--- config.mk ---
export PLATFORM = asap7
export DESIGN_NAME = lead_one_normalizer_flat
export DESIGN_NICKNAME = d
export VERILOG_FILES = /design/src/rtl/lead_one_normalizer_pkg.sv /design/src/rtl/lead_one_normalizer_if.sv /design/src/rtl/lead_one_normalizer.sv /design/src/flat_wrapper.sv
export SDC_FILE = /design/constraint.sdc
export NUM_CORES = 1
export LEC_CHECK = 0
export BUFFER_PORTS_ARGS = -buffer_cell BUFx2_ASAP7_75t_R
export CAP_MARGIN = 0
export CORE_ASPECT_RATIO = 2
export CORE_UTILIZATION = 40
export CORNER = BC
export DETAILED_ROUTE_END_ITERATION = 10
export PLACE_DENSITY = 0.7
export SYNTH_ARGS = -nofsm -noshare
export SYNTH_HDL_FRONTEND = slang
export SYNTH_SLANG_ARGS = --single-unit
--- constraint.sdc ---
# times in ps, capacitances in fF
create_clock -name clk -period 503 [get_ports clk]
set_input_delay 75.45 -clock clk [delete_from_list [all_inputs] [get_ports clk]]
set_output_delay 75.45 -clock clk [all_outputs]
set_load 3 [all_outputs]
--- src/rtl/lead_one_normalizer_pkg.sv ---
// Shared types and constants for the lead-one normalizer.
package lead_one_normalizer_pkg;

    localparam int unsigned DefaultWidth = 8;

    typedef enum logic [1:0] {
        StIdle,
        StShift,
        StDone
    } state_e;

    // Width of a bit-position index for a w-bit word; at least one bit.
    function automatic int unsigned idx_w(input int unsigned w);
        return (w > 1) ? $clog2(w) : 1;
    endfunction

endpackage

--- src/rtl/lead_one_normalizer_if.sv ---
// Valid/ready input and output channels of the lead-one normalizer.
interface lead_one_normalizer_if
    import lead_one_normalizer_pkg::*;
#(
    parameter int unsigned W = DefaultWidth
);
    localparam int unsigned IW = idx_w(W);

    logic          in_valid;
    logic          in_ready;
    logic [W-1:0]  in_data;
    logic          out_valid;
    logic          out_ready;
    logic [W-1:0]  out_data;
    logic [IW-1:0] out_idx;
    logic          out_zero;

    modport master (
        output in_valid, in_data, out_ready,
        input  in_ready, out_valid, out_data, out_idx, out_zero
    );

    modport slave (
        input  in_valid, in_data, out_ready,
        output in_ready, out_valid, out_data, out_idx, out_zero
    );

endinterface

--- src/rtl/lead_one_normalizer.sv ---
// Sequential lead-one normalizer: shifts one bit per cycle until the MSB is set,
// then holds the normalized word, its original leading-one index and a zero flag.
module lead_one_normalizer
    import lead_one_normalizer_pkg::*;
#(
    parameter int unsigned W = DefaultWidth
) (
    input logic                  clk,
    input logic                  rst_n,
    lead_one_normalizer_if.slave bus
);
    localparam int unsigned IW = idx_w(W);

    state_e        state;
    logic [W-1:0]  work;
    logic [IW-1:0] cnt;
    logic          work_zero;
    logic          msb_set;

    assign work_zero = (work == '0);
    assign msb_set   = work[W-1];

    always_ff @(posedge clk or negedge rst_n) begin
        if (!rst_n) begin
            state         <= StIdle;
            work          <= '0;
            cnt           <= '0;
            bus.in_ready  <= 1'b1;
            bus.out_valid <= 1'b0;
            bus.out_data  <= '0;
            bus.out_idx   <= '0;
            bus.out_zero  <= 1'b0;
        end else begin
            unique case (state)
                StIdle: begin
                    if (bus.in_valid) begin
                        work         <= bus.in_data;
                        cnt          <= '0;
                        bus.in_ready <= 1'b0;
                        state        <= StShift;
                    end
                end
                StShift: begin
                    // A nonzero word never shifts to zero, so the zero test only
                    // fires for a word that arrived as zero.
                    if (msb_set || work_zero) begin
                        bus.out_valid <= 1'b1;
                        bus.out_data  <= work;
                        bus.out_idx   <= work_zero ? '0 : (IW'(W - 1) - cnt);
                        bus.out_zero  <= work_zero;
                        state         <= StDone;
                    end else begin
                        work <= {work[W-2:0], 1'b0};
                        cnt  <= cnt + IW'(1);
                    end
                end
                StDone: begin
                    if (bus.out_ready) begin
                        bus.out_valid <= 1'b0;
                        bus.in_ready  <= 1'b1;
                        state         <= StIdle;
                    end
                end
                default: begin
                    bus.out_valid <= 1'b0;
                    bus.in_ready  <= 1'b1;
                    state         <= StIdle;
                end
            endcase
        end
    end

endmodule

--- src/flat_wrapper.sv ---
// flat-port wrapper written by rule: the top's interface ports become plain ports
module lead_one_normalizer_flat import lead_one_normalizer_pkg::*;
#(
    parameter int unsigned W = DefaultWidth
)
  (clk, rst_n, bus_in_valid, bus_in_data, bus_out_ready, bus_in_ready, bus_out_valid, bus_out_data, bus_out_idx, bus_out_zero);
  lead_one_normalizer_if #(.W(W)) bus_i ();
  input logic clk;
  input logic rst_n;
  input wire logic [$bits(bus_i.in_valid)-1:0] bus_in_valid;
  input wire logic [$bits(bus_i.in_data)-1:0] bus_in_data;
  input wire logic [$bits(bus_i.out_ready)-1:0] bus_out_ready;
  output wire logic [$bits(bus_i.in_ready)-1:0] bus_in_ready;
  output wire logic [$bits(bus_i.out_valid)-1:0] bus_out_valid;
  output wire logic [$bits(bus_i.out_data)-1:0] bus_out_data;
  output wire logic [$bits(bus_i.out_idx)-1:0] bus_out_idx;
  output wire logic [$bits(bus_i.out_zero)-1:0] bus_out_zero;
  assign bus_i.in_valid = bus_in_valid;
  assign bus_i.in_data = bus_in_data;
  assign bus_i.out_ready = bus_out_ready;
  assign bus_in_ready = bus_i.in_ready;
  assign bus_out_valid = bus_i.out_valid;
  assign bus_out_data = bus_i.out_data;
  assign bus_out_idx = bus_i.out_idx;
  assign bus_out_zero = bus_i.out_zero;
  lead_one_normalizer #(.W(W)) u_core (.clk(clk), .rst_n(rst_n), .bus(bus_i));
endmodule
==> impl_metrics.yaml, run 1 <==
cells_and_area:
  layout-drive-gt1-share: 0.265
  area_growth_pct: 24.0
  final_area_sq_um: 24.2
  fin_util: 0.512
  nets: 198
  fillers: 254
  diodes: 0
cts:
  ctsHoldBuffers: 0
  post_cts_resized: 0
  cts.sinks: 27
  cts_buffers: 3
  root_buffer: "BUFx2"
  cts_tree: "built"
  cts_setup_buffers: 0
  clk_latency_ps: 37
  clock_path_buffers: 2
  ctsHtreeMaxLevel: 1
  path_clk_slew_ps: 31
synth:
  netlist_area_sq_um: 19.5
  synth_seq_area_share: 0.525
  postSynth.topFlopCell: "DFFASRHQNx1"
  ys_top_cells_by_area: "DFFASRHQNx1, AO21x1, OA21x2"
  syn_area_per_cell_sq_um: 0.142
  ys_types: 22
  yosys_register_bits: 27
  synth.largest_area_cell: "DFFASRHQNx1"
  async_flop_share: 1.00
  yosysTopAreaCellShare: 0.525
  yosysMostFrequentCell: "INVx1"
  yosysWarnings: 1
  synthCells: 137
  synth_common_cells: "INVx1, DFFASRHQNx1, AO21x1"
worst_hold_path:
  hp-class: "reg2reg"
  holdPathStages: 1
timing:
  final_max_slew_viol_count: 0
  grt_setup_unrepaired: "no"
  worst_slew_pin_slew_ps: 114
  finalClockSkew_ps: 3.00
  min_period_over_period: 0.459
  hold_viol: 0
  fin_tns_setup_ps: 0
  period_needed_ps: 231
  slew_headroom: 0.645
  max_freq_ghz: 4.33
  finalSetupViolCount: 0
worst_setup_path:
  r2r_cells: 4
  cp_slowest_cell: "AOI211x1"
  cp_top_family: "compound AO/OA/AOI/OAI gates"
  critPathBufInv: 0
  path_class: "reg2reg"
  crit_path_start_kind: "flop"
  crit_cells: 4
  crit_path_end_kind: "flop"
  cp.required_ps: 528
  cpPeakStageDelay_ps: 57
  critPathArrivalTime_ps: 255
  worstPathMaxFanout: 13
  crit_chain: "AND4x2, AOI211x1, NOR2x1, OA21x2"
pwr:
  vdd.ir_drop.worst_v: 0.00443
  power.density_nw_per_um2: 17000
  p_leak_nw: 10.1
  combPwrFrac: 0.537
  power.internal_mw: 0.251
  power.switching_mw: 0.160
  swShare: 0.390
  seq_power_share: 0.382
  clkPwrFrac: 0.082
detailed_routing:
  wire_per_inst_um: 1.24
  route.detailed.drc: 0
  drtAntennaViolNets: 0
  drt-total-wl_um: 318
  via_per_inst: 5.09
  drtIter0Drc: 1
  dr.pass1.iters: 2
  vias: 1309
job:
  maxCapViolCount: 0
placement:
  dp_hpwl_um: 266
  io_buffers: 25
  gp_congestion: 0.491
  dpl_cell_area_sq_um: 23.9
floorplan:
  core_area_sq_um: 47.2
  fp.dieH_um: 11.9
  ioPinCount: 26
  num_rows: 36
  die_area_sq_um: 82.3
  die_w_um: 6.94
  start_util: 0.413
status:
  status: "finished, final reports clean"
grt:
  use_m2: 0.0996
  grt_usage: 0.0512
  gr-usage-m3: 0.116
  grt_pass1_wl_um: 551
  grt_overflow: 0
  m4_usage: 0.0145
  grt_max_degree: 28
  grt_pass1_vias: 1273
  top_usage_layer: "M3"
[layout by cell type (no fill, tap or decap)]
cell type | Yosys | routed
AND2x2 | 2 | 2
AND3x1 | 11 | 11
AND4x2 | 2 | 2
AO21x1 | 20 | 20
AO22x1 | 1 | 1
AO32x1 | 4 | 4
AOI211x1 | 1 | 1
AOI21x1 | 1 | 1
BUFx2 | 4 | 29
DFFASRHQNx1 | 27 | 27
INVx1 | 28 | 28
NAND2x1 | 4 | 4
NAND3x1 | 1 | 1
NOR2x1 | 2 | 2
OA21x2 | 14 | 14
OAI21x1 | 1 | 1
OAI22x1 | 2 | 2
OR3x1 | 6 | 6
OR3x4 | 2 | 2
TIEHIx1 | 1 | 27
[power by group through the flow]
stage	logic [mW]	registers, mW	clock network (mW)
floorplan	0.199	0.154	0
finish	0.221	0.157	0.0335
detailed placement	0.222	0.160	0
global placement	0.220	0.159	0
CTS	0.223	0.157	0.0342
global route	0.233	0.159	0.0352
[cell families (layout without fill, tap and decap cells)]
logic type	count (synthesis)	count (layout)	synth area share
buffers and inverters	35	57	0.0972
and+or+nand+nor	30	30	0.146
DFF	27	27	0.525
other	1	27	0.00224
AOI/OAI and AO/OA	44	44	0.230
[routing by layer]
metal	up-vias	wire length [um]
M5	0	9
M4	11	26
M1	523	-
M3	65	170
M7	-	0
M6	0	0
M2	710	112
[final timing paths]
check | startpoint | endpoint | slack (ps)
worst min register to register | u_core.bus.out_zero | u_core.bus.out_zero | 39
worst min-delay path | u_core.bus.out_zero | u_core.bus.out_zero | 39
worst max-delay path | u_core.work[7] | u_core.work[1] | 272
max in group asynchronous | rst_n | u_core.bus.in_ready | 418
worst max register to register | u_core.work[7] | u_core.work[1] | 272
min in group asynchronous | rst_n | u_core.bus.out_data[0] | 46
[flip-flops by register name, indices dropped and copies added, names as in the netlist]
name                  count
u_core.state              2
u_core.bus.out_zero       1
u_core.bus.out_valid      1
u_core.bus.out_idx        3
u_core.cnt                3
u_core.bus.in_ready       1
u_core.bus.out_data       8
u_core.work               8
[area by class of cell]
class                   instances  area, sq um  area share
clock buffers                   4        0.292      0.0121
tie cells                      27         1.18      0.0489
well taps                      72         2.10      0.0869
multi-input cells              74         7.32       0.303
inverters                      28         1.22      0.0507
flip-flops and latches         27         10.2       0.423
repair buffers                 25         1.82      0.0754
[stage by stage]
| stage | hold WS [ps] | setup slack [ps] | power, mW | std cells |
|---|---|---|---|---|
| after global placement | 38.2 | 280 | 0.379 | 253 |
| after detailed placement | 38.8 | 277 | 0.382 | 253 |
| after CTS | 39.0 | 273 | 0.414 | 257 |
| final | 39.5 | 272 | 0.411 | 257 |
| after floorplan | 37.0 | 331 | 0.353 | 163 |
| after global routing | 40.1 | 263 | 0.427 | 257 |
Power figures use the tool's default switching activity.
==> run 2, diff against run 1 <==
PLACE_DENSITY = 0.72   (was 0.7)
clock period = 210 ps   (was 503 ps; I/O delays follow)
==> impl_metrics.yaml, run 2 (same netlist as run 1, synthesis figures left out) <==
status:
  status: "finished, final reports clean"
cells_and_area:
  layout-drive-gt1-share: 0.288
  fillers: 269
  top_regs: "u_core.bus.out_data: 8 flops, u_core.work: 8 flops"
  layout_common_cells: "BUFx2, INVx1, DFFASRHQNx1, TIEHIx1, AO21x1"
  diodes: 0
  area_growth_pct: 26.7
  nets: 204
  mostFrequentLayoutCell: "BUFx2"
worst_setup_path:
  cpPeakStageDelay_ps: 52
  cp.required_ps: 246
  critPathBufInv: 1
  path_class: "reg2reg"
  critPathArrivalTime_ps: 224
  worstPathMaxFanout: 11
  crit_chain: "AND4x2, AOI211x1, BUFx3, OR3x4, OA21x2"
  cp_top_family: "simple AND/OR/NAND/NOR gates"
  crit_path_end_kind: "flop"
  cp_slowest_cell: "DFFASRHQNx1"
  crit_path_start_kind: "flop"
timing:
  hold_viol: 0
  finalSetupViolCount: 0
  final_max_slew_viol_count: 0
  slew_headroom: 0.731
  min_period_over_period: 0.895
  fin_tns_setup_ps: 0
  finalClockSkew_ps: 4.27
  worst_slew_pin_slew_ps: 86.2
  grt_setup_unrepaired: "no"
  max_freq_ghz: 5.32
  period_needed_ps: 188
  timing.final.ws_setup_ps: 22.1
floorplan:
  core_area_sq_um: 47.2
  ioPinCount: 26
  start_util: 0.413
  fp.dieH_um: 11.9
  die_w_um: 6.94
  num_rows: 36
  die_area_sq_um: 82.3
pwr:
  p_leak_nw: 10.6
  combPwrFrac: 0.554
  swShare: 0.390
  power.switching_mw: 0.394
  power.density_nw_per_um2: 40800
  seq_power_share: 0.364
  clkPwrFrac: 0.081
  vdd.ir_drop.worst_v: 0.0126
  power.internal_mw: 0.615
grt:
  grt_overflow: 0
  grt_usage: 0.0504
  grt_pass1_vias: 1279
  grt_max_degree: 28
  grt_pass1_wl_um: 535
detailed_routing:
  via_per_inst: 4.94
  drtIter0Drc: 26
  vias: 1298
  drtAntennaViolNets: 0
  route.detailed.drc: 0
  drt-total-wl_um: 321
  wire_per_inst_um: 1.22
  dr.pass1.iters: 3
job:
  maxCapViolCount: 0
cts:
  clock_path_buffers: 2
  ctsHtreeMaxLevel: 1
  root_buffer: "BUFx2"
  clk_latency_ps: 38
  cts_tree: "built"
  cts.sinks: 27
  path_clk_slew_ps: 34
  cts_buffers: 3
  post_cts_resized: 0
placement:
  gp_congestion: 0.497
  io_buffers: 25
  dp_hpwl_um: 270
  dp_slack_ps: 28.1
worst_hold_path:
  hp-class: "in2reg"
[run 2: changes by cell type in the layout (fill, tap and decap cells not counted)]
cell   before  now
BUFx3       0    5
INVx4       0    1
[run 2: final timing paths]
check / start / to / slack [ps] / cells after the start
worst max-delay path: u_core.work[7] / u_core.work[4] / 22 / 5
worst min-delay path: bus_in_data[0] / u_core.work[0] / 3 / 2
worst max register to register: u_core.work[7] / u_core.work[4] / 22 / 5
worst min register to register: u_core.bus.out_zero / u_core.bus.out_zero / 39 / 1
max in group asynchronous: rst_n / u_core.bus.in_ready / 159 / 2
min in group asynchronous: rst_n / u_core.bus.out_data[0] / 11 / 2
[run 2: worst register-to-register path, stage by stage (launching register included)]
cell	delay, ps
DFFASRHQNx1	52
AND4x2	33
AOI211x1	24
BUFx3	28
OR3x4	36
OA21x2	14
[run 2: stage by stage]
stage	hold WS, ps	power [mW]	cell area [sq um]	std cells	utilization
finish	3.40	1.01	24.7	263	0.523
global route	1.08	1.05	24.7	263	0.523
CTS	1.46	1.02	24.6	262	0.521
detailed placement	39.1	0.937	24.3	258	0.515
global placement	38.2	0.931	24.3	258	0.515
floorplan	5.71	0.845	20.6	163	-
[run 2: metal layers]
metal  wire [um]  global-route usage
M4            22              0.0160
M2           118              0.0981
M6             0                   0
M3           169               0.112
M7             0                   0
M5            10              0.0177
[run 2: power groups by stage]
stage | Sequential [mW] | Combinational (mW) | Clock [mW]
2_1_floorplan | 0.369 | 0.476 | 0
3_3_place_gp | 0.374 | 0.558 | 0
3_5_place_dp | 0.375 | 0.562 | 0
4_1_cts | 0.368 | 0.563 | 0.0846
5_1_grt | 0.373 | 0.587 | 0.0893
6_report | 0.367 | 0.559 | 0.0821
[run 2: repair_timing]
action                    CTS  global route
hold endpoints to repair    0             3
hold buffers                0             1
setup buffers               0             0
[run 2: final cells by class]
type / instances / area (sq um) / share of cell area
clock inverters: 1 / 0.0875 / 0.00354
multi-input cells: 74 / 7.32 / 0.296
well taps: 72 / 2.10 / 0.0850
tie cells: 27 / 1.18 / 0.0478
clock buffers: 3 / 0.219 / 0.00885
flip-flops and latches: 27 / 10.2 / 0.414
repair buffers: 31 / 2.33 / 0.0945
inverters: 28 / 1.22 / 0.0496
==> run 3, diff against run 2 <==
CORE_MARGIN = 1.5   (was unset)
PLACE_DENSITY = unset   (was 0.72)
RECOVER_POWER = 50   (was unset)
==> impl_metrics.yaml, run 3 (same netlist as run 1, synthesis figures left out) <==
status:
  status: "finished with violations"
  violations: "hold timing"
cells_and_area:
  top_regs: "u_core.bus.out_data: 8 flops, u_core.work: 8 flops"
  layout_common_cells: "BUFx2, INVx1, DFFASRHQNx1, TIEHIx1, AO21x1"
  layout-drive-gt1-share: 0.284
  mostFrequentLayoutCell: "BUFx2"
  diodes: 0
  area_growth_pct: 26.3
  nets: 203
floorplan:
  die_area_sq_um: 102
  fp.dieH_um: 12.9
  core_area_sq_um: 47.8
  ioPinCount: 26
  start_util: 0.408
  die_w_um: 7.94
  num_rows: 36
cts:
  path_clk_slew_ps: 33
  cts_setup_buffers: 0
  clk_latency_ps: 38
  ctsHoldBuffers: 0
  clock_path_buffers: 2
  post_cts_resized: 0
  cts_buffers: 3
  ctsHtreeMaxLevel: 1
  cts_tree: "built"
  cts.sinks: 27
  root_buffer: "BUFx2"
grt:
  grt_overflow: 0
  grt_pass1_wl_um: 625
  grt_usage: 0.0476
  grt_max_degree: 28
  grt_pass1_vias: 1362
pwr:
  vdd.ir_drop.worst_v: 0.0123
  p_leak_nw: 10.5
  power.density_nw_per_um2: 41100
worst_hold_path:
  hp-class: "in2async"
timing:
  max_freq_ghz: 5.35
  whs_ps: -2.42
  min_period_over_period: 0.890
  finalClockSkew_ps: 4.43
  worst_slew_pin_slew_ps: 95.3
  period_needed_ps: 187
  grt_setup_unrepaired: "no"
  slew_headroom: 0.702
  final_max_slew_viol_count: 0
  finalSetupViolCount: 0
  fin_tns_setup_ps: 0
  hold_viol: 3
detailed_routing:
  drtAntennaViolNets: 0
  vias: 1345
  via_per_inst: 5.13
  dr.pass1.iters: 3
  route.detailed.drc: 0
  drtIter0Drc: 75
  wire_per_inst_um: 1.39
  drt-total-wl_um: 365
placement:
  gp_congestion: 0.521
  io_buffers: 25
  dp_hpwl_um: 311
worst_setup_path:
  crit_path_start_kind: "flop"
  worstPathMaxFanout: 10
  cp.required_ps: 234
  crit_path_end_kind: "flop"
  path_class: "reg2reg"
  critPathArrivalTime_ps: 211
job:
  maxCapViolCount: 0
==> run 3: worst paths after layout <==
kind	from	to	slack, ps	depth (start not counted)
max	u_core.work[7]	u_core.cnt[1]	23	5
min	rst_n	u_core.bus.out_zero	-2	1
max reg2reg	u_core.work[7]	u_core.cnt[1]	23	5
min reg2reg	u_core.bus.out_zero	u_core.bus.out_zero	39	1
max in group asynchronous	rst_n	u_core.bus.in_ready	170	1
min in group clk	bus_in_data[0]	u_core.work[0]	5	2
==> run 3: worst max-delay path, cell delays in order (launching register included) <==
cell	delay, ps
DFFASRHQNx1	52
AND4x2	34
AOI211x1	27
BUFx3	28
OAI22x1	14
AO21x1	16
==> run 3: metal layers <==
layer,share of wire,GRT usage,vias up,routed length [um]
M2,0.31,0.0870,741,113
M4,0.066,0.0156,15,24
M6,0,0,0,0
M1,-,-,533,-
M5,0.027,0.0131,0,10
M3,0.59,0.112,56,216
M7,0,0,-,0
==> run 3: where the power goes <==
group          switching (mW)  total, mW  internal, mW
Combinational           0.287      0.558         0.271
Sequential             0.0519      0.371         0.319
Clock                  0.0564     0.0821        0.0257
Total                   0.395       1.01         0.616
==> run 3: through the flow <==
step	std cells	instance area (sq um)	power, mW	util	setup slack, ps
floorplan	163	20.6	0.845	-	38.0
global placement	258	24.3	0.930	0.509	35.2
detailed placement	258	24.3	0.941	0.509	31.5
CTS	262	24.6	1.02	0.515	24.7
global route	262	24.6	1.05	0.515	17.8
finish	262	24.6	1.01	0.515	23.0
==> run 3: final cells by class <==
cell class	instances	area, sq um
multi-input combinational	74	7.32
timing repair buffer	30	2.26
inverter	28	1.22
clock buffer	4	0.292
sequential	27	10.2
tie	27	1.18
fill	279	23.2
tap	72	2.10
